## config.mk

```make
export PLATFORM = ihp-sg13g2
export DESIGN_NAME = icache_refill_ctrl
export DESIGN_NICKNAME = d
export VERILOG_FILES = /design/src/rtl/icache_refill_ctrl_pkg.sv /design/src/rtl/icache_fill_buffer.sv /design/src/rtl/icache_refill_ctrl.sv
export SDC_FILE = /design/constraint.sdc
export NUM_CORES = 1
export LEC_CHECK = 0
export ABC_AREA = 0
export BUFFER_PORTS_ARGS = -buffer_cell sg13g2_buf_4
export CAP_MARGIN = 40
export CORE_MARGIN = 22
export CORE_UTILIZATION = 51
export CTS_CLUSTER_SIZE = 4
export DETAILED_ROUTE_END_ITERATION = 16
export HOLD_SLACK_MARGIN = 0.15
export PLACE_DENSITY_LB_ADDON = 0.08
export RECOVER_POWER = 100
export SYNTH_ARGS = -nofsm -noshare
export SYNTH_HDL_FRONTEND = slang
export SYNTH_SLANG_ARGS = --single-unit
```

## constraint.sdc

```tcl
create_clock -name clk -period 3.35 [get_ports clk]
set_input_delay 0.1675 -clock clk [delete_from_list [all_inputs] [get_ports clk]]
set_output_delay 0.1675 -clock clk [all_outputs]
set_load 0.01 [all_outputs]
```

## src/rtl/icache_refill_ctrl_pkg.sv

```systemverilog
// Shared state encoding and width helpers for the instruction-cache refill path.
package icache_refill_ctrl_pkg;

   localparam int WORD_BITS_DEF       = 32;
   localparam int BLOCK_WORDS_DEF     = 4;
   localparam int BLOCK_ADDR_BITS_DEF = 8;

   localparam logic [15:0] MISS_COUNT_MAX = 16'hFFFF;

   // Refill controller states; encoding matches the cache constants file.
   typedef enum logic [2:0] {
      ST_IDLE   = 3'd0,
      ST_REQ    = 3'd1,
      ST_FILL   = 3'd2,
      ST_WRITE  = 3'd3,
      ST_REPLAY = 3'd4
   } refill_state_t;

   function automatic int block_bits(input int word_bits, input int block_words);
      return word_bits * block_words;
   endfunction

   function automatic int off_bits(input int block_words);
      return $clog2(block_words);
   endfunction

   // Miss counter increment that sticks at all-ones instead of wrapping.
   function automatic logic [15:0] sat_inc16(input logic [15:0] v);
      return (v == MISS_COUNT_MAX) ? v : v + 16'd1;
   endfunction

endpackage

```

## src/rtl/icache_fill_buffer.sv

```systemverilog
// Beat counter plus word-indexed block register that assembles one cache block
// from in-order memory beats (word 0 lands in the least significant bits).
module icache_fill_buffer
   import icache_refill_ctrl_pkg::*;
#(
   parameter int WORD_BITS   = WORD_BITS_DEF,
   parameter int BLOCK_WORDS = BLOCK_WORDS_DEF,
   parameter int OFF_BITS    = off_bits(BLOCK_WORDS),
   localparam int BLOCK_BITS = block_bits(WORD_BITS, BLOCK_WORDS)
)(
   input  logic                  clk,
   input  logic                  rst,
   input  logic                  clear,
   input  logic                  rvalid,
   input  logic [WORD_BITS-1:0]  rdata,
   output logic [BLOCK_BITS-1:0] block,
   output logic                  last_beat
);

   localparam logic [OFF_BITS-1:0] LAST_IDX = OFF_BITS'(BLOCK_WORDS - 1);

   logic [OFF_BITS-1:0] cnt;

   assign last_beat = rvalid && (cnt == LAST_IDX);

   // Store each beat into its word slot and advance the counter; it wraps to 0 after the last word.
   always_ff @(posedge clk or negedge rst) begin
      if (!rst) begin
         // NOTE: the block register is reset too, so the fill port never shows stale or X data after reset.
         cnt   <= '0;
         block <= '0;
      end else if (clear) begin
         cnt <= '0;
      end else if (rvalid) begin
         // NOTE: non-blocking assignments so the slot index uses this cycle's cnt, not the incremented one.
         block[int'(cnt)*WORD_BITS +: WORD_BITS] <= rdata;
         cnt <= cnt + OFF_BITS'(1);
      end
   end

endmodule

```

## src/rtl/icache_refill_ctrl.sv

```systemverilog
// Instruction-cache miss handler: serves hits combinationally, refills missing
// blocks from instruction memory, writes them into the SRAM and replays the lookup.
module icache_refill_ctrl
   import icache_refill_ctrl_pkg::*;
#(
   parameter int WORD_BITS       = WORD_BITS_DEF,
   parameter int BLOCK_WORDS     = BLOCK_WORDS_DEF,
   parameter int BLOCK_ADDR_BITS = BLOCK_ADDR_BITS_DEF,
   parameter int OFF_BITS        = off_bits(BLOCK_WORDS),
   localparam int BLOCK_BITS     = block_bits(WORD_BITS, BLOCK_WORDS)
)(
   input  logic                          clk,
   input  logic                          rst,
   input  logic                          cpu_req,
   input  logic [BLOCK_ADDR_BITS+OFF_BITS-1:0] cpu_addr,
   output logic                          cpu_ready,
   output logic [WORD_BITS-1:0]          cpu_data,
   output logic                          cache_ren,
   output logic                          cache_wen,
   output logic [BLOCK_ADDR_BITS-1:0]    cache_block_addr,
   output logic [BLOCK_BITS-1:0]         cache_fill_data,
   input  logic                          cache_hit,
   input  logic [BLOCK_BITS-1:0]         cache_rdata,
   output logic                          mem_req,
   output logic [BLOCK_ADDR_BITS-1:0]    mem_block_addr,
   input  logic                          mem_gnt,
   input  logic                          mem_rvalid,
   input  logic [WORD_BITS-1:0]          mem_rdata,
   output logic [15:0]                   miss_count
);

   refill_state_t state, state_nxt;

   logic [BLOCK_ADDR_BITS-1:0] req_blk, lat_blk;
   logic [OFF_BITS-1:0]        req_off, lat_off;
   logic                       buf_clear, buf_rvalid, last_beat, start_miss;

   assign req_blk    = cpu_addr[OFF_BITS +: BLOCK_ADDR_BITS];
   assign req_off    = cpu_addr[OFF_BITS-1:0];
   assign buf_rvalid = (state == ST_FILL) && mem_rvalid;

   icache_fill_buffer #(
      .WORD_BITS   (WORD_BITS),
      .BLOCK_WORDS (BLOCK_WORDS),
      .OFF_BITS    (OFF_BITS)
   ) u_fill_buffer (
      .clk       (clk),
      .rst       (rst),
      .clear     (buf_clear),
      .rvalid    (buf_rvalid),
      .rdata     (mem_rdata),
      .block     (cache_fill_data),
      .last_beat (last_beat)
   );

   // State register.
   always_ff @(posedge clk or negedge rst) begin
      if (!rst) state <= ST_IDLE;
      else      state <= state_nxt;
   end

   // Capture the missing address and count refills started from IDLE.
   always_ff @(posedge clk or negedge rst) begin
      if (!rst) begin
         lat_blk    <= '0;
         lat_off    <= '0;
         miss_count <= '0;
      end else if (start_miss) begin
         lat_blk    <= req_blk;
         lat_off    <= req_off;
         miss_count <= sat_inc16(miss_count);
      end
   end

   // Next-state and output decode; everything is held at 0 while reset is asserted.
   always_comb begin
      // NOTE: every output gets a default before the case so no path through it can infer a latch.
      state_nxt        = state;
      cpu_ready        = 1'b0;
      cpu_data         = '0;
      cache_ren        = 1'b0;
      cache_wen        = 1'b0;
      cache_block_addr = '0;
      mem_req          = 1'b0;
      mem_block_addr   = '0;
      buf_clear        = 1'b0;
      start_miss       = 1'b0;
      if (rst) begin
         unique case (state)
            ST_IDLE: begin
               cache_ren        = cpu_req;
               cache_block_addr = req_blk;
               if (cpu_req) begin
                  if (cache_hit) begin
                     cpu_ready = 1'b1;
                     cpu_data  = cache_rdata[int'(req_off)*WORD_BITS +: WORD_BITS];
                  end else begin
                     start_miss = 1'b1;
                     state_nxt  = ST_REQ;
                  end
               end
            end
            ST_REQ: begin
               mem_req        = 1'b1;
               mem_block_addr = lat_blk;
               buf_clear      = 1'b1;
               if (mem_gnt) state_nxt = ST_FILL;
            end
            ST_FILL: begin
               if (last_beat) state_nxt = ST_WRITE;
            end
            ST_WRITE: begin
               // Read enable must stay low here: the SRAM lets a read win over a fill write.
               cache_wen        = 1'b1;
               cache_block_addr = lat_blk;
               state_nxt        = ST_REPLAY;
            end
            ST_REPLAY: begin
               cache_ren        = 1'b1;
               cache_block_addr = lat_blk;
               if (cache_hit) begin
                  cpu_ready = 1'b1;
                  cpu_data  = cache_rdata[int'(lat_off)*WORD_BITS +: WORD_BITS];
                  state_nxt = ST_IDLE;
               end else begin
                  state_nxt = ST_REQ;
               end
            end
            default: state_nxt = ST_IDLE;
         endcase
      end
   end

endmodule

```

## ihp-sg13g2_excerpts/config.mk

```make
# Some lines of ihp-sg13g2/config.mk
# The design's config.mk overrides what is set with ?=.
export DONT_USE_CELLS += \
sg13g2_lgcp_1 \
sg13g2_sighold \
sg13g2_slgcp_1 \
sg13g2_dfrbp_2
export IO_PLACER_V ?= Metal2
export IO_PLACER_H ?= Metal3
export MIN_ROUTING_LAYER    ?= Metal2
export MAX_ROUTING_LAYER    ?= Metal5
```

## ihp-sg13g2_excerpts/tech.lef

```lef
# Some lines of ihp-sg13g2/lef/sg13g2_tech.lef
LAYER Metal1
  TYPE ROUTING ;
  DIRECTION HORIZONTAL ;
  PITCH 0.42 ;
  WIDTH 0.16 ;
END Metal1
LAYER Metal2
  TYPE ROUTING ;
  DIRECTION VERTICAL ;
  PITCH 0.48 ;
  WIDTH 0.20 ;
END Metal2
LAYER Metal3
  TYPE ROUTING ;
  DIRECTION HORIZONTAL ;
  PITCH 0.42 ;
  WIDTH 0.20 ;
END Metal3
LAYER Metal4
  TYPE ROUTING ;
  DIRECTION VERTICAL ;
  PITCH 0.48 ;
  WIDTH 0.20 ;
END Metal4
LAYER Metal5
  TYPE ROUTING ;
  DIRECTION HORIZONTAL ;
  PITCH 0.42 ;
  WIDTH 0.20 ;
END Metal5
# Some lines of ihp-sg13g2/lef/sg13g2_stdcell.lef
SITE CoreSite
  CLASS CORE ;
  SIZE 0.48 BY 3.78 ;
END CoreSite
```

## ihp-sg13g2_excerpts/setRC.tcl

```tcl
# Some lines of ihp-sg13g2/setRC.tcl
# Resistance in kohm and capacitance in pF, per um of wire. Final timing uses extracted values instead.
set_layer_rc -layer Metal2 -resistance 2.53519E-03 -capacitance 1.69121E-04
set_layer_rc -layer Metal3 -resistance 1.54329E-03 -capacitance 1.82832E-04
set_layer_rc -layer Metal4 -resistance 6.31424E-04 -capacitance 1.66454E-04
set_layer_rc -layer Metal5 -resistance 6.84051E-04 -capacitance 8.57431E-05
set_wire_rc -signal -resistance 2.07259E-03 -capacitance 1.73072E-04
set_wire_rc -clock -resistance 2.48603E-03 -capacitance 1.44812E-04
```

## ihp-sg13g2_excerpts/cells.lib

```liberty
/* Excerpt of the cell library that the flow read, with its values unchanged. Cells: for some kinds
   of gate, the type with the most instances after synthesis (run 1). It also covers part of the
   worst setup path after synthesis (run 1). Delay tables are given for some arcs of that path, cut
   to the rows and columns near its slews and loads. Where several tables fit an arc's edges, the
   slowest sets its delay; tables that set no delay on this path are left out. Further tables are
   examples, with their first few index points only. Everything else is left out. */
/* ihp-sg13g2/lib/sg13g2_stdcell_typ_1p20V_25C.lib */
library (sg13g2_stdcell_typ_1p20V_25C) {
  delay_model : table_lookup;
  capacitive_load_unit (1,pf);
  leakage_power_unit : "1pW";
  time_unit : "1ns";
  voltage_unit : "1V";
  nom_temperature : 25;
  nom_voltage : 1.2;
  operating_conditions (sg13g2_stdcell_typ_1p20V_25C) {
    process : 1;
    temperature : 25;
    voltage : 1.2;
  }
  power_lut_template (POWER_7x7ds1) {
    variable_1 : input_transition_time;
    variable_2 : total_output_net_capacitance;
  }
  lu_table_template (TIMING_DELAY_7x7ds1) {
    variable_1 : input_net_transition;
    variable_2 : total_output_net_capacitance;
  }
  power_lut_template (passive_POWER_7x1ds1) {
    variable_1 : input_transition_time;
  }
  cell (sg13g2_a22oi_1) {
    area : 10.8486;
    cell_leakage_power : 138.865;
    pin (Y) {
      direction : "output";
      function : "!((A1*A2)+(B1*B2))";
      timing () {
        related_pin : "A2";
        timing_sense : negative_unate;
        timing_type : combinational;
        when : "(A1 * B1)";
        cell_rise (TIMING_DELAY_7x7ds1) {
          index_1 ("0.0186, 0.0966, 0.174");
          index_2 ("0.001, 0.0234, 0.039");
          values ( \
            "0.0613914, 0.19217, 0.281642", \
            "0.0914372, 0.225951, 0.315976", \
            "0.110246, 0.254308, 0.345001" \
          );
        }
      }
    }
    pin (A1) {
      direction : "input";
      capacitance : 0.00310361;
      rise_capacitance : 0.00308057;
      fall_capacitance : 0.00312665;
    }
    pin (A2) {
      direction : "input";
      capacitance : 0.00309569;
      rise_capacitance : 0.00314706;
      fall_capacitance : 0.00304433;
    }
    pin (B1) {
      direction : "input";
      capacitance : 0.00303787;
      rise_capacitance : 0.00317505;
      fall_capacitance : 0.0029007;
    }
    pin (B2) {
      direction : "input";
      capacitance : 0.00301539;
      rise_capacitance : 0.00307879;
      fall_capacitance : 0.002952;
    }
  }
  cell (sg13g2_buf_1) {
    area : 7.2576;
    cell_leakage_power : 110.317;
    pin (X) {
      direction : "output";
      function : "A";
      timing () {
        related_pin : "A";
        timing_sense : positive_unate;
        timing_type : combinational;
        cell_rise (TIMING_DELAY_7x7ds1) {
          index_1 ("0.0186, 0.0966");
          index_2 ("0.0648, 0.108");
          values ( \
            "0.230819, 0.350969", \
            "0.26469, 0.385024" \
          );
        }
      }
    }
    pin (A) {
      direction : "input";
      capacitance : 0.00226339;
      rise_capacitance : 0.00229273;
      fall_capacitance : 0.00223405;
    }
  }
  cell (sg13g2_buf_2) {
    area : 9.072;
    pin (X) {
      direction : "output";
      function : "A";
      timing () {
        related_pin : "A";
        timing_sense : positive_unate;
        timing_type : combinational;
        cell_rise (TIMING_DELAY_7x7ds1) {
          index_1 ("0.0186, 0.0966");
          index_2 ("0.001, 0.0468, 0.078");
          values ( \
            "0.0560683, 0.126202, 0.169967", \
            "0.0935084, 0.164723, 0.20844" \
          );
        }
      }
    }
    pin (A) {
      direction : "input";
      capacitance : 0.00261926;
      rise_capacitance : 0.002663;
      fall_capacitance : 0.00257552;
    }
  }
  cell (sg13g2_dfrbpq_1) {
    area : 48.9888;
    cell_leakage_power : 510.516;
    pin (Q) {
      direction : "output";
      function : "IQ";
    }
    pin (CLK) {
      direction : "input";
      capacitance : 0.00276968;
      rise_capacitance : 0.00296935;
      fall_capacitance : 0.00253673;
      internal_power () {
        rise_power (passive_POWER_7x1ds1) {
          index_1 ("0.0186, 0.0966");
          values ( \
            "0.0110468, 0.0106605" \
          );
        }
      }
    }
    pin (D) {
      direction : "input";
      capacitance : 0.00141962;
      rise_capacitance : 0.00140953;
      fall_capacitance : 0.00142972;
    }
    pin (RESET_B) {
      direction : "input";
      capacitance : 0.00508666;
      rise_capacitance : 0.00509659;
      fall_capacitance : 0.00507838;
    }
    ff (IQ,IQN) {
      clear : "RESET_B'";
      clocked_on : "CLK";
      next_state : "D";
    }
  }
  cell (sg13g2_mux2_1) {
    area : 18.144;
    cell_leakage_power : 246.339;
    pin (X) {
      direction : "output";
      function : "(!S*A0)+(S*A1)";
      internal_power () {
        related_pin : "S";
        rise_power (POWER_7x7ds1) {
          index_1 ("0.0186, 0.0966, 0.174");
          index_2 ("0.001, 0.0234, 0.039");
          values ( \
            "0.00907677, 0.00945737, 0.00948487", \
            "0.00898543, 0.00934673, 0.00940513", \
            "0.00895423, 0.00924473, 0.00930633" \
          );
        }
      }
    }
    pin (A0) {
      direction : "input";
      capacitance : 0.00278055;
      rise_capacitance : 0.00282301;
      fall_capacitance : 0.00273808;
    }
    pin (A1) {
      direction : "input";
      capacitance : 0.00288461;
      rise_capacitance : 0.0029269;
      fall_capacitance : 0.00284232;
    }
    pin (S) {
      direction : "input";
      capacitance : 0.00505031;
      rise_capacitance : 0.00509659;
      fall_capacitance : 0.00500403;
    }
  }
  cell (sg13g2_mux4_1) {
    area : 38.1024;
    pin (X) {
      direction : "output";
      function : "(A0*(!S0*!S1))+(A1*(S0*!S1))+(A2*(!S0*S1))+(A3*(S0*S1))";
      timing () {
        related_pin : "S0";
        timing_sense : negative_unate;
        timing_type : combinational;
        when : "(A2 * !A3 * S1)";
        cell_fall (TIMING_DELAY_7x7ds1) {
          index_1 ("0.174, 0.3294, 0.6408, 1.263");
          index_2 ("0.001, 0.0234");
          values ( \
            "0.259685, 0.3404", \
            "0.296848, 0.377372", \
            "0.352369, 0.433161", \
            "0.432988, 0.514317" \
          );
        }
      }
    }
    pin (A0) {
      direction : "input";
      capacitance : 0.0027824;
      rise_capacitance : 0.00282588;
      fall_capacitance : 0.00273892;
    }
    pin (A1) {
      direction : "input";
      capacitance : 0.00275974;
      rise_capacitance : 0.00280055;
      fall_capacitance : 0.00271894;
    }
    pin (A2) {
      direction : "input";
      capacitance : 0.00278105;
      rise_capacitance : 0.0028228;
      fall_capacitance : 0.0027393;
    }
    pin (A3) {
      direction : "input";
      capacitance : 0.00284281;
      rise_capacitance : 0.00288339;
      fall_capacitance : 0.00280222;
    }
    pin (S0) {
      direction : "input";
      capacitance : 0.00824878;
      rise_capacitance : 0.00983066;
      fall_capacitance : 0.0066669;
    }
    pin (S1) {
      direction : "input";
      capacitance : 0.00501805;
      rise_capacitance : 0.0050733;
      fall_capacitance : 0.0049628;
    }
  }
  cell (sg13g2_nor2_1) {
    area : 7.2576;
    cell_leakage_power : 82.9235;
    pin (Y) {
      direction : "output";
      function : "!(A+B)";
      timing () {
        related_pin : "B";
        timing_sense : negative_unate;
        timing_type : combinational;
        cell_fall (TIMING_DELAY_7x7ds1) {
          index_1 ("0.0186, 0.0966, 0.174");
          index_2 ("0.001, 0.0234");
          values ( \
            "0.0219387, 0.0737406", \
            "0.0431965, 0.119781", \
            "0.0545436, 0.154157" \
          );
        }
      }
    }
    pin (A) {
      direction : "input";
      capacitance : 0.00304068;
      rise_capacitance : 0.00301218;
      fall_capacitance : 0.00306918;
    }
    pin (B) {
      direction : "input";
      capacitance : 0.00291906;
      rise_capacitance : 0.00299277;
      fall_capacitance : 0.00284534;
    }
  }
}
```

# Yosys cells after proc, flatten, opt, wreduce, memory -nomap -nowiden
# Index checks and enable logic that the tools add are counted.
# W data, S select, Z words.
[word_totals] regBits=159 latchBits=0 ramBits=0 romBits=0 input_bits=176 elab_cells=65 memories=0
[classes] add_sub_neg=3 mul=0 div_mod_pow=0 order_cmp=0 eq_ne=10 n_shift=4 mux=32 n_bitwise=2 reduce_logical=8
[op_table] op="$shiftx A128 B8 Y32" count=2
[op_table] op="$bwmux W128" count=1
[op_table] op="$mux W32" count=4
[op_table] op="$shift A32 B33 Y128 const A" count=1
[op_table] op="$shiftx A32 B33 Y128" count=1
[op_table] op="$pmux W32 S2" count=1
[op_table] op="$neg A7 Y33" count=1
[op_table] op="$mux W8" count=3
[op_table] op="$add A16 B1 Y16 const B" count=1
[op_table] op="$eq A16 B16 Y1 const B" count=1
[op_table] op="$pmux W8 S2" count=1
[op_table] op="$pmux W3 S5" count=1
[op_table] op="$mux W1" count=13
[op_table] op="$mux W3" count=4
[op_table] op="$ne A2 B2 Y1 const B" count=4
[op_table] op="$eq A3 B2 Y1 const B" count=2
[op_table] op="$reduce_and A5 Y1" count=1
[op_table] op="$mux W2" count=2
[op_table] op="$pmux W1 S2" count=2
[op_table] op="$reduce_and A2 Y1" count=2
[op_table] op="$eq A3 B1 Y1 const B" count=1
[op_table] op="$eq A3 B3 Y1 const B" count=1
[op_table] op="$logic_not A3 Y1" count=1
[op_table] op="$add A2 B1 Y2 const B" count=1
[op_table] op="other kinds (5)" count=7

# Longest topological paths before layout
# Gate-level depths: netlist (run 1).
[depth] ltp_word=5 ltp_mapped=7

# Cells and area by module
# Synthesis (run 1) repeated with hierarchy kept, for this count alone.
[unflattened] hier_cells=620 area_unflattened_um2=15351.9
[by_module_without_submodules] module="icache_fill_buffer" n_inst=1 cells_each=285 area_per_inst_um2=9131.9 seq_area_each_um2=6368.5
[by_module_without_submodules] module="icache_refill_ctrl" n_inst=1 cells_each=335 area_per_inst_um2=6220.0 seq_area_each_um2=1420.7

# Least setup slack after synthesis (run 1)
# No wires, ideal clock.
[synth_path] path_kind="input port to output port" start="input cpu_addr[0]" end="output cpu_data[10]" arrival_time_ns=1.086 setup_slack_ns=2.097 cell_stages=5 n_path_buf=2 path_cell_list="buf_2 -> buf_1 -> mux4_1 -> a22oi_1 -> nor2_1"
[synth_via] elab_chain_len=5
[synth_rtl] item="start: declaration" line_no="icache_refill_ctrl.sv:15" text="input logic [BLOCK_ADDR_BITS+OFF_BITS-1:0] cpu_addr,"
[synth_rtl] item="$shiftx A128 B8 Y32" line_no="icache_refill_ctrl.sv:96" text="cpu_data = cache_rdata[int'(req_off)*WORD_BITS +: WORD_BITS];"
[synth_rtl] item="$mux W32" line_no="icache_refill_ctrl.sv:94" text="if (cache_hit) begin"
[synth_rtl] item="$mux W32" line_no="icache_refill_ctrl.sv:93" text="if (cpu_req) begin"
[synth_rtl] item="$pmux W32 S2" line_no="icache_refill_ctrl.sv:89" text="unique case (state)"
[synth_rtl] item="$mux W32" line_no="icache_refill_ctrl.sv:88" text="if (rst) begin"
[synth_rtl] item="end: declaration" line_no="icache_refill_ctrl.sv:17" text="output logic [WORD_BITS-1:0] cpu_data,"
# No other way between the ends.

# Worst setup path in the final report (run 1)
[layout_path] start="register state[2]" end="output cpu_data[13]"
[layout_via] elab_chain_len=3 word_cells_on_any_way=4 cone_classes="eq/ne: 1; mux: 2; reduce/logical: 1"
[layout_rtl] item="start: declaration" line_no="icache_refill_ctrl.sv:32" text="refill_state_t state, state_nxt;"
[layout_rtl] item="start signal: assignment" line_no="icache_refill_ctrl.sv:59" text="else state <= state_nxt;"
[layout_rtl] item="$eq A3 B3 Y1 or $logic_not A3 Y1 (tied branches)" line_no="icache_refill_ctrl.sv:89"
[layout_rtl] item="$pmux W32 S2 (*)" line_no="icache_refill_ctrl.sv:89"
[layout_rtl] item="$mux W32 (*)" line_no="icache_refill_ctrl.sv:88"
# Mark *: on every way between the ends. The rest lies on a longest branch, timed or not.

# Cells and area after synthesis (run 1), for the excerpt's cell types
[synth_cell_usage] cell_type="dfrbpq_1" count=159 area_um2=7789.2
[synth_cell_usage] cell_type="mux2_1" count=142 area_um2=2576.4
[synth_cell_usage] cell_type="mux4_1" count=64 area_um2=2438.6
[synth_cell_usage] cell_type="a22oi_1" count=42 area_um2=455.6
[synth_cell_usage] cell_type="nor2_1" count=35 area_um2=254.0
[synth_cell_usage] cell_type="buf_1" count=34 area_um2=246.8
[synth_cell_usage] cell_type="buf_2" count=12 area_um2=108.9
[synth_cell_usage] cell_type="types not in the excerpt (23)" count=133 area_um2=1440.6
[synth_cell_usage] cell_type="all cells" count=621 area_um2=15310.1

# Slew, load and delay along the worst setup path after synthesis (run 1)
# No wires, ideal clock.
[synth_launch] path_kind="input port to output port" input_arrival_ns=0.1675
[synth_path_arcs] cell_type="buf_2" arc="A->X" edges="rise->rise" input_transition_ns=0.0000 fanout=6 load_cap_pF=0.0364 cell_delay_ns=0.1011
[synth_path_arcs] cell_type="buf_1" arc="A->X" edges="rise->rise" input_transition_ns=0.0835 fanout=10 load_cap_pF=0.0983 cell_delay_ns=0.3523
[synth_path_arcs] cell_type="mux4_1" arc="S0->X" edges="rise->fall" input_transition_ns=0.4060 fanout=1 load_cap_pF=0.0030 cell_delay_ns=0.3179
[synth_path_arcs] cell_type="a22oi_1" arc="A2->Y" edges="fall->rise" input_transition_ns=0.0467 fanout=1 load_cap_pF=0.0030 cell_delay_ns=0.0840
[synth_path_arcs] cell_type="nor2_1" arc="B->Y" edges="rise->fall" input_transition_ns=0.0692 fanout=1 load_cap_pF=0.0100 cell_delay_ns=0.0630
[synth_capture] arrival_time_ns=1.0858 required_ns=3.1825 setup_slack_ns=2.0967

==> results of run 1 <==
-- registers in the layout, summed over array words and instances (netlist names) --
name	flops
u_fill_buffer.block	128
lat_blk	8
lat_off	2
miss_count	16
state	3
u_fill_buffer.cnt	2
-- per-layer routing --
layer,wire [microns],up-vias,track usage [%]
Metal5,2,-,0
Metal1,-,3548,-
Metal3,20410,169,19.86
Metal4,1313,2,0.7369
Metal2,24270,3596,31.98
-- worst paths after layout --
check                                                           end  slack (ns)  depth (start not counted)
worst max-delay path                                   cpu_data[13]        1.02                          8
worst min-delay path                           state[0]$_DFFE_PN0P_        0.17                          4
worst max register to register  u_fill_buffer.block[21]$_DFFE_PN0P_        1.28                          6
worst min register to register           miss_count[12]$_DFFE_PN0P_        0.30                          1
max in group asynchronous       u_fill_buffer.block[63]$_DFFE_PN0P_        1.50                          8
min in group asynchronous                    lat_blk[5]$_DFFE_PN0P_        0.45                          2
-- kinds of logic (layout without fill, tap and decap cells) --
family | Yosys count | after routing
DFF | 159 | 159
AOI/OAI and AO/OA | 70 | 70
and+or+nand+nor | 116 | 116
xor gates and xnor gates | 5 | 5
buffers and inverters | 65 | 560
muxes | 206 | 206
-- metrics by stage --
step | power (mW) | std cells | cell area, sq um | util, % | setup WS [ns]
3_3_place_gp | 7.102 | 1021 | 20720 | 70.48 | 1.653
2_1_floorplan | 5.648 | 621 | 15310 | - | 2.097
3_5_place_dp | 7.179 | 1021 | 20720 | 70.48 | 1.592
4_1_cts | 9.292 | 1116 | 22960 | 78.12 | 1.196
6_report | 8.823 | 1116 | 21960 | 74.70 | 1.023
5_1_grt | 9.177 | 1116 | 21960 | 74.70 | 0.8143
-- tightest hold or removal path: stages --
cell and delay, ns:
buf_4 0.08, or3_1 0.08, a21o_1 0.10, o21ai_1 0.06
-- repair_timing --
action / CTS / global route
hold buffers: 45 / 0
endpoints found under the hold margin: 144 / 0
setup buffers: 0 / 0
-- placed cells by master (no fill, tap or decap), drive strengths merged, types with 6 or more instances in the layout --
| master | n |
|---|---|
| buf | 445 |
| dfrbpq | 159 |
| mux2 | 142 |
| mux4 | 64 |
| dlygate4sd2 | 60 |
| dlygate4sd3 | 45 |
| a22oi | 42 |
| nor2 | 38 |
| and2 | 24 |
| nand3 | 15 |
| o21ai | 14 |
| a21oi | 11 |
| inv | 10 |
| and3 | 7 |
| nand2 | 7 |
| nand4 | 6 |
-- layout make-up --
class	instances	area share, %
Timing Repair Buffer	501	26.20
Clock inverter	1	0.02479
Clock buffer	49	6.851
Inverter	9	0.2231
Multi-Input combinational cell	397	31.23
Sequential cell	159	35.48
-- report_power, final --
part,internal [mW],total [mW],switching [mW]
clock network,1.42,2.05,0.638
registers,3.77,4.16,0.393
logic,1.49,2.61,1.12
==> impl_metrics.csv, run 1 <==
group,metric,value,unit
worst_setup_path,cp_num_buf_inv,4,
logic_synthesis,yosysWarnings,1,
clocking,cts_repair_resize_count,0,
worst_setup_path,cpMostUsedCell,"buf_1",
clocking,tritoncts,"built",
outcome,status,"finished, violations left",
worst_setup_path,crit_path_end_kind,"output pin",
logic_synthesis,syn-instance-count,621,
routing,remaining_drc_errors,0,
worst_setup_path,max_stage_delay,0.32,ns
worst_setup_path,worstPathArrival,2.16,ns
routing,drt-wirelength-per-cell,41.22,microns
timing,clock_skew,0.007547,ns
logic_synthesis,synthSimpleGateAreaFrac,6.957,%
flow_run,maxCapViolCount,0,
logic_synthesis,synth_comb_area_leader,"multiplexers",
timing,rsz0062_at_grt,"false",
cells_and_area,num-nets-final,1293,
logic_synthesis,yosysTopAreaCellShare,50.88,%
cells_and_area,multi_input_area,6857,sq um
timing,setup_violations,0,
cells_and_area,area_delta_synth_final,43.39,%
routing,finalWirelength,46000,microns
floorplan,fp.dieH,217.3,microns
cells_and_area,drive_gt1_share,20.16,%
routing,vias_per_cell,6.555,
timing,tns,0,ns
floorplan,coreArea,29390,sq um
timing,hold_viol,0,
worst_setup_path,crit_chain,"nor2_1 -> and4_1 -> buf_1 -> buf_1 -> buf_1 -> a22oi_1 -> nor2_1 -> dlygate4sd2_1",
clocking,numCtsBuffers,49,
global_routing,grt_usage,12.78,%
logic_synthesis,avgSynthCellArea,24.66,sq um
pwr,powerDensity,401.8,nW/um^2
logic_synthesis,syn_area,15310,sq um
hold_path,holdCritStartpoint,"cache_hit",
global_routing,grt_overflow,0,
placed_design,port_buffers,371,
global_routing,grt_pass1_vias,7886,
floorplan,pin_count,372,
routing,firstDrtPassIters,4,
logic_synthesis,synth_top_area_cell,"dfrbpq_1",
timing,max_slew_margin,77.73,%
clocking,cts_max_path_buffers,3,
floorplan,rows,45,
placed_design,dpl.hpwl,36430,microns
logic_synthesis,syn_nets,797,
timing,drv_fanout,1,
logic_synthesis,synth_area_leaders,"dfrbpq_1 (51%), mux2_1 (17%), mux4_1 (16%), a22oi_1 (3.0%), nor2_1 (1.7%)",
logic_synthesis,synth_mux_area_share,32.76,%
hold_path,min_path_type,"input pin to register",
cells_and_area,nFillCells,1134,
pwr,p_leak,680.1,nW
timing,fmax,429.7,MHz
timing,whs,0.1707,ns
worst_setup_path,crit_fanout,8,
worst_setup_path,critPathLaunch,"state[2]$_DFFE_PN0P_",
cells_and_area,num_antenna_cells,0,
logic_synthesis,synthTopCellsByCount,"dfrbpq_1 (159), mux2_1 (142), mux4_1 (64)",
timing,finalCritPeriodShare,69.47,%
global_routing,antenna_found_initial,0,
timing,worstMarginPinSlew,0.5585,ns
logic_synthesis,ys.flop_type,"dfrbpq_1",
global_routing,grt_pass1_wl,67100,microns
floorplan,n_tap_cell,0,
global_routing,grt_max_degree,17,
clocking,clk_latency,0.37,ns
clocking,clk_pin_slew,0.03,ns
logic_synthesis,synth_compound_area_share,4.706,%
outcome,violations,"fanout limit",
logic_synthesis,ys_types,30,
logic_synthesis,synth_seq_cells,159,
floorplan,start_util,52.09,%
timing,fin_crit,2.327,ns
worst_setup_path,required,3.18,ns
floorplan,fp.dieW,217.3,microns
floorplan,dieArea,47210,sq um
logic_synthesis,synth-xor-area-share,0.4740,%
clocking,ctsHtreeMaxLevel,5,
timing,slew_violations,0,
routing,final_antenna_net_count,0,
clocking,cts.sinks,159,
cells_and_area,register_area,7789,sq um
placed_design,gp_congestion,0.6974,
worst_setup_path,critical_path.startpoint_type,"register",
worst_setup_path,path_class,"register to output pin",
routing,drt-initial-drc-count,305,
logic_synthesis,yosysSeqAreaShare,50.88,%
pwr,ir_drop,0.004002,V
clocking,cts-root-buf,"buf_8",
logic_synthesis,synth_most_common_cell,"dfrbpq_1",
worst_setup_path,slowest_stage,"and4_1",
worst_setup_path,timing.rr.start,"state[2]$_DFFE_PN0P_",
routing,vias,7315,
worst_setup_path,crit_family,"buffers and inverters",
Power figures use the tool's default switching activity.
==> run 2: changes to the inputs <==
- CORE_UTILIZATION: 51 -> 46
- clock period: 3.35 -> 1.9 ns (I/O delays scaled with it)
==> impl_metrics.csv, run 2 (synthesis gave the netlist of run 1 again) <==
group,metric,value,unit
outcome,status,"finished, violations left",
outcome,violations,"fanout limit",
worst_setup_path,r2r_end,"miss_count[7]$_DFFE_PN0P_",
hold_path,holdPathStages,5,
routing,vias,7318,
timing,worstMarginPinSlew,0.6216,ns
floorplan,coreArea,33010,sq um
worst_setup_path,crit_fanout,8,
hold_path,min_path_type,"input pin to register",
cells_and_area,drive_gt1_share,22.12,%
routing,wl_metal2,24570,microns
timing,rsz0062_at_grt,"false",
flow_run,maxCapViolCount,0,
clocking,cts_max_path_buffers,3,
worst_setup_path,worstPathArrival,1.69,ns
clocking,tritoncts,"built",
global_routing,grt_overflow,0,
clocking,cts-root-buf,"buf_8",
floorplan,n_tap_cell,0,
timing,fin_crit,1.786,ns
hold_path,hold_path_end,"miss_count[15]$_DFFE_PN0P_",
global_routing,grt_pass1_wl,66690,microns
clocking,numCtsBuffers,49,
cells_and_area,largest_reg_flops,128,
floorplan,start_util,46.39,%
placed_design,dpl.hpwl,38050,microns
clocking,clk_pin_slew,0.03,ns
clocking,cts.sinks,159,
routing,wl_metal4,1308,microns
worst_setup_path,r2r.worst_path.cells,6,
timing,hold_viol,0,
worst_setup_path,critical_path.startpoint_type,"register",
pwr,p_leak,900.3,nW
timing,max_slew_margin,75.21,%
timing,finalCritPeriodShare,93.99,%
hold_path,holdCritStartpoint,"cache_hit",
cells_and_area,final_area,22030,sq um
timing,fmax,560.0,MHz
routing,drt-initial-drc-count,426,
routing,firstDrtPassIters,4,
global_routing,grt_max_degree,17,
routing,vias_per_cell,6.476,
worst_setup_path,path_class,"register to output pin",
routing,metal3_length,20440,microns
clocking,ctsHtreeMaxLevel,5,
cells_and_area,reg.largest.list,"u_fill_buffer.block: 128 flops, miss_count: 16 flops, lat_blk: 8 flops",
global_routing,antenna_found_initial,0,
global_routing,grt_usage,11.84,%
timing,clock_skew,0.01229,ns
placed_design,gp_congestion,0.7001,
pwr,powerDensity,703.7,nW/um^2
cells_and_area,num-nets-final,1307,
floorplan,fp.dieH,226.4,microns
routing,remaining_drc_errors,0,
cells_and_area,area_delta_synth_final,43.84,%
worst_setup_path,required,1.80,ns
timing,tns,0,ns
routing,final_antenna_net_count,0,
cells_and_area,final_cell_mix,"buf_1 (237), buf_4 (192), dfrbpq_1 (159)",
timing,slew_violations,0,
floorplan,dieArea,51280,sq um
pwr,ir_drop,0.01684,V
timing,setup_violations,0,
clocking,clk_latency,0.37,ns
floorplan,rows,48,
cells_and_area,mostFrequentLayoutCell,"buf_1",
placed_design,port_buffers,371,
routing,drt-wirelength-per-cell,40.99,microns
placed_design,placed_area,20830,sq um
routing,finalWirelength,46320,microns
cells_and_area,regMostFlops,"u_fill_buffer.block",
global_routing,grt_pass1_vias,7902,
timing,drv_fanout,1,
worst_setup_path,timing.rr.start,"state[1]$_DFFE_PN0P_",
floorplan,fp.dieW,226.4,microns
timing,whs,0.1457,ns
cells_and_area,num_antenna_cells,0,
worst_setup_path,crit_path_end_kind,"output pin",
worst_setup_path,r2r_slack,0.17,ns
floorplan,pin_count,372,
[run 2: cell count changes in the layout (fill, tap and decap cells not counted)]
cell / delta
and3_1: -1
and3_2: +1
and4_1: -1
and4_2: +1
buf_1: +17
buf_2: +4
buf_4: +17
dlygate4sd1_1: +5
dlygate4sd2_1: -30
dlygate4sd3_1: +1
nor2_1: -2
nor2_2: +2
[run 2: worst max path at each step]
stage                                       from  cells after the start                                  end  slack [ns]
final                     lat_off[0]$_DFFE_PN0P_                      5                          cpu_data[7]        0.11
after detailed placement    state[0]$_DFFE_PN0P_                      8                         cpu_data[12]        0.42
after global placement      state[0]$_DFFE_PN0P_                      8                         cpu_data[18]        0.49
after floorplan             state[2]$_DFFE_PN0P_                      6  u_fill_buffer.block[10]$_DFFE_PN0P_        0.72
after CTS                   state[0]$_DFFE_PN0P_                      8                         cpu_data[12]        0.04
after global routing        state[0]$_DFFE_PN0P_                      8                         cpu_data[12]      0.0005
[run 2: metal layers]
metal | track usage (%) | vias to the layer above | part of all wire, %
Metal1 | - | 3582 | -
Metal2 | 29.82 | 3555 | 53
Metal3 | 18.38 | 181 | 44
Metal4 | 0.4752 | 0 | 2.8
Metal5 | 0 | - | 0
[run 2: through the flow]
step | utilization (%) | worst slack, ns | cells | power [mW]
3_5_place_dp | 63.10 | 0.4248 | 1034 | 12.72
4_1_cts | 69.95 | 0.04066 | 1130 | 16.44
5_1_grt | 66.73 | 0.0004559 | 1130 | 16.14
3_3_place_gp | 63.10 | 0.4925 | 1034 | 12.58
2_1_floorplan | - | 0.7237 | 621 | 9.958
6_report | 66.73 | 0.1143 | 1130 | 15.50
[run 2: worst max-delay path, cell delays in order, from the launching register on]
cell and delay [ns]:
dfrbpq_1 0.28, buf_1 0.38, mux4_1 0.33, a22oi_1 0.09, nor2_1 0.05, dlygate4sd1_1 0.19
[run 2: repair_timing]
action	CTS	global route
setup buffers	0	0
hold buffers	46	0
endpoints found under the hold margin	147	0
setup endpoints to repair	0	8
gates resized for setup	0	4
[run 2: layout make-up]
cell class,instances,area (sq um)
Fill cell,1458,10980
Sequential cell,159,7789
Multi-Input combinational cell,397,6866
Timing Repair Buffer,515,5812
Clock buffer,49,1504
Inverter,9,48.99
Clock inverter,1,5.443
[run 2: report_power, final]
| part | switching (mW) | internal (mW) |
|---|---|---|
| clock | 1.12 | 2.50 |
| sequential | 0.628 | 6.64 |
| combinational | 2.00 | 2.61 |
| total | 3.75 | 11.7 |
==> run 3: changes to the inputs <==
==> constraint.sdc (replaced) <==
create_clock -name clk -period 1.9 [get_ports clk]
set_input_delay 0.19 -clock clk [delete_from_list [all_inputs] [get_ports clk]]
set_output_delay 0.19 -clock clk [all_outputs]
set_load 0.01 [all_outputs]
==> impl_metrics.csv, run 3 (synthesis gave the netlist of run 1 again) <==
group,metric,value,unit
global_routing,grt_pass1_vias,7962,
pwr,powerDensity,702.6,nW/um^2
clocking,cts-root-buf,"buf_8",
routing,vias,7337,
worst_setup_path,worstPathArrival,1.60,ns
timing,max_slew_margin,84.14,%
worst_setup_path,crit_chain,"dlygate4sd3_1 -> buf_4 -> inv_1 -> buf_1 -> buf_1 -> buf_1 -> nor2_1 -> buf_4",
floorplan,fp.dieH,226.4,microns
pwr,ir_drop,0.01753,V
cells_and_area,final_cell_mix,"buf_1 (237), buf_4 (198), dfrbpq_1 (159)",
timing,hold_viol,0,
timing,rsz0062_at_grt,"false",
worst_setup_path,required,1.71,ns
floorplan,pin_count,372,
floorplan,coreArea,33010,sq um
worst_setup_path,critical_path.startpoint_type,"input pin",
worst_setup_path,crit_fanout,8,
cells_and_area,final_cells,1131,
timing,worst_slack,0.1108,ns
placed_design,port_buffers,371,
clocking,cts.sinks,159,
timing,whs,0.1694,ns
cells_and_area,mostFrequentLayoutCell,"buf_1",
routing,final_antenna_net_count,0,
worst_setup_path,path_class,"input pin to output pin",
timing,fin_crit,1.789,ns
cells_and_area,num_antenna_cells,0,
global_routing,grt_usage,11.75,%
placed_design,place_ws,0.4060,ns
floorplan,start_util,46.39,%
floorplan,fp.dieW,226.4,microns
cells_and_area,reg.largest.list,"u_fill_buffer.block: 128 flops, miss_count: 16 flops, lat_blk: 8 flops",
floorplan,dieArea,51280,sq um
clocking,clk_latency,0.37,ns
hold_path,min_path_type,"input pin to register",
timing,slew_violations,0,
global_routing,grt_max_degree,17,
cells_and_area,drive_gt1_share,23.43,%
pwr,p_leak,893.6,nW
placed_design,dpl.hpwl,37800,microns
global_routing,grt_overflow,0,
timing,tns,0,ns
timing,drv_fanout,1,
flow_run,maxCapViolCount,0,
worst_setup_path,crit_path_end_kind,"output pin",
routing,drt-initial-drc-count,418,
cells_and_area,num-nets-final,1308,
outcome,violations,"fanout limit",
cells_and_area,regMostFlops,"u_fill_buffer.block",
global_routing,grt_pass1_wl,66100,microns
routing,remaining_drc_errors,0,
worst_setup_path,max_stage_delay,0.38,ns
clocking,clk_pin_slew,0.03,ns
cells_and_area,area_delta_synth_final,43.77,%
clocking,cts_max_path_buffers,3,
outcome,status,"finished, violations left",
placed_design,dp_cells,1037,
clocking,tritoncts,"built",
floorplan,rows,48,
timing,setup_violations,0,
timing,finalCritPeriodShare,94.17,%
global_routing,antenna_found_initial,0,
worst_setup_path,cpMostUsedCell,"buf_1",
cells_and_area,largest_reg_flops,128,
timing,fmax,558.9,MHz
timing,worstMarginPinSlew,0.3977,ns
clocking,numCtsBuffers,49,
floorplan,n_tap_cell,0,
routing,finalWirelength,45860,microns
clocking,ctsHtreeMaxLevel,5,
routing,firstDrtPassIters,5,
routing,drt-wirelength-per-cell,40.55,microns
timing,clock_skew,0.008411,ns
worst_setup_path,slowest_stage,"dlygate4sd3_1",
routing,vias_per_cell,6.487,
placed_design,gp_congestion,0.7081,
run 3: stage by stage:
| step | instance area [sq um] | utilization, % | total power [mW] |
|---|---|---|---|
| 3_3_place_gp | 20870 | 63.24 | 12.60 |
| 4_1_cts | 23080 | 69.94 | 16.41 |
| 6_report | 22010 | 66.69 | 15.47 |
| 2_1_floorplan | 15310 | - | 9.958 |
| 5_1_grt | 22010 | 66.69 | 16.13 |
| 3_5_place_dp | 20870 | 63.24 | 12.72 |
run 3: power by group:
part	switching [mW]	total, mW	internal [mW]
Clock	1.11	3.60	2.50
Sequential	0.656	7.30	6.64
Combinational	1.96	4.57	2.61
run 3: critical path, delay by kind of cell:
kind / cells / cell delay (ns)
buf+inv: 7 / 1.29
simple gates: 1 / 0.12
run 3: per-layer routing:
| metal | routed length (microns) | global-route usage [%] | vias up |
|---|---|---|---|
| Metal4 | 1633 | 0.8726 | 4 |
| Metal1 | - | - | 3580 |
| Metal3 | 20400 | 18.50 | 179 |
| Metal5 | 64 | 0 | - |
| Metal2 | 23760 | 28.82 | 3574 |
run 3: layout make-up:
cell class | instances | area [sq um]
timing repair buffer | 516 | 5782
inverter | 9 | 48.99
clock inverter | 1 | 5.443
multi-input combinational | 397 | 6884
clock buffer | 49 | 1504
sequential | 159 | 7789
fill | 1488 | 10990
run 3: worst paths after layout:
check                                           start                             endpoint  slack (ns)  depth (start not counted)
min                                           cpu_req            miss_count[7]$_DFFE_PN0P_        0.17                          4
max                                               rst                         cpu_data[12]        0.11                          8
min reg2reg                miss_count[13]$_DFFE_PN0P_           miss_count[13]$_DFFE_PN0P_        0.29                          1
max in group asynchronous                         rst  u_fill_buffer.block[66]$_DFFE_PN0P_        0.25                          7
max reg2reg                      state[2]$_DFFE_PN0P_  u_fill_buffer.block[56]$_DFFE_PN0P_        0.19                          7
min in group asynchronous                         rst               lat_blk[3]$_DFFE_PN0P_        0.42                          2
run 3: repair_timing:
action | 4_1_cts | 5_1_grt
gates resized for setup | 0 | 9
endpoints found under the setup margin | 0 | 23
hold endpoints to repair | 141 | 0
setup buffers | 0 | 1
hold buffers | 43 | 0
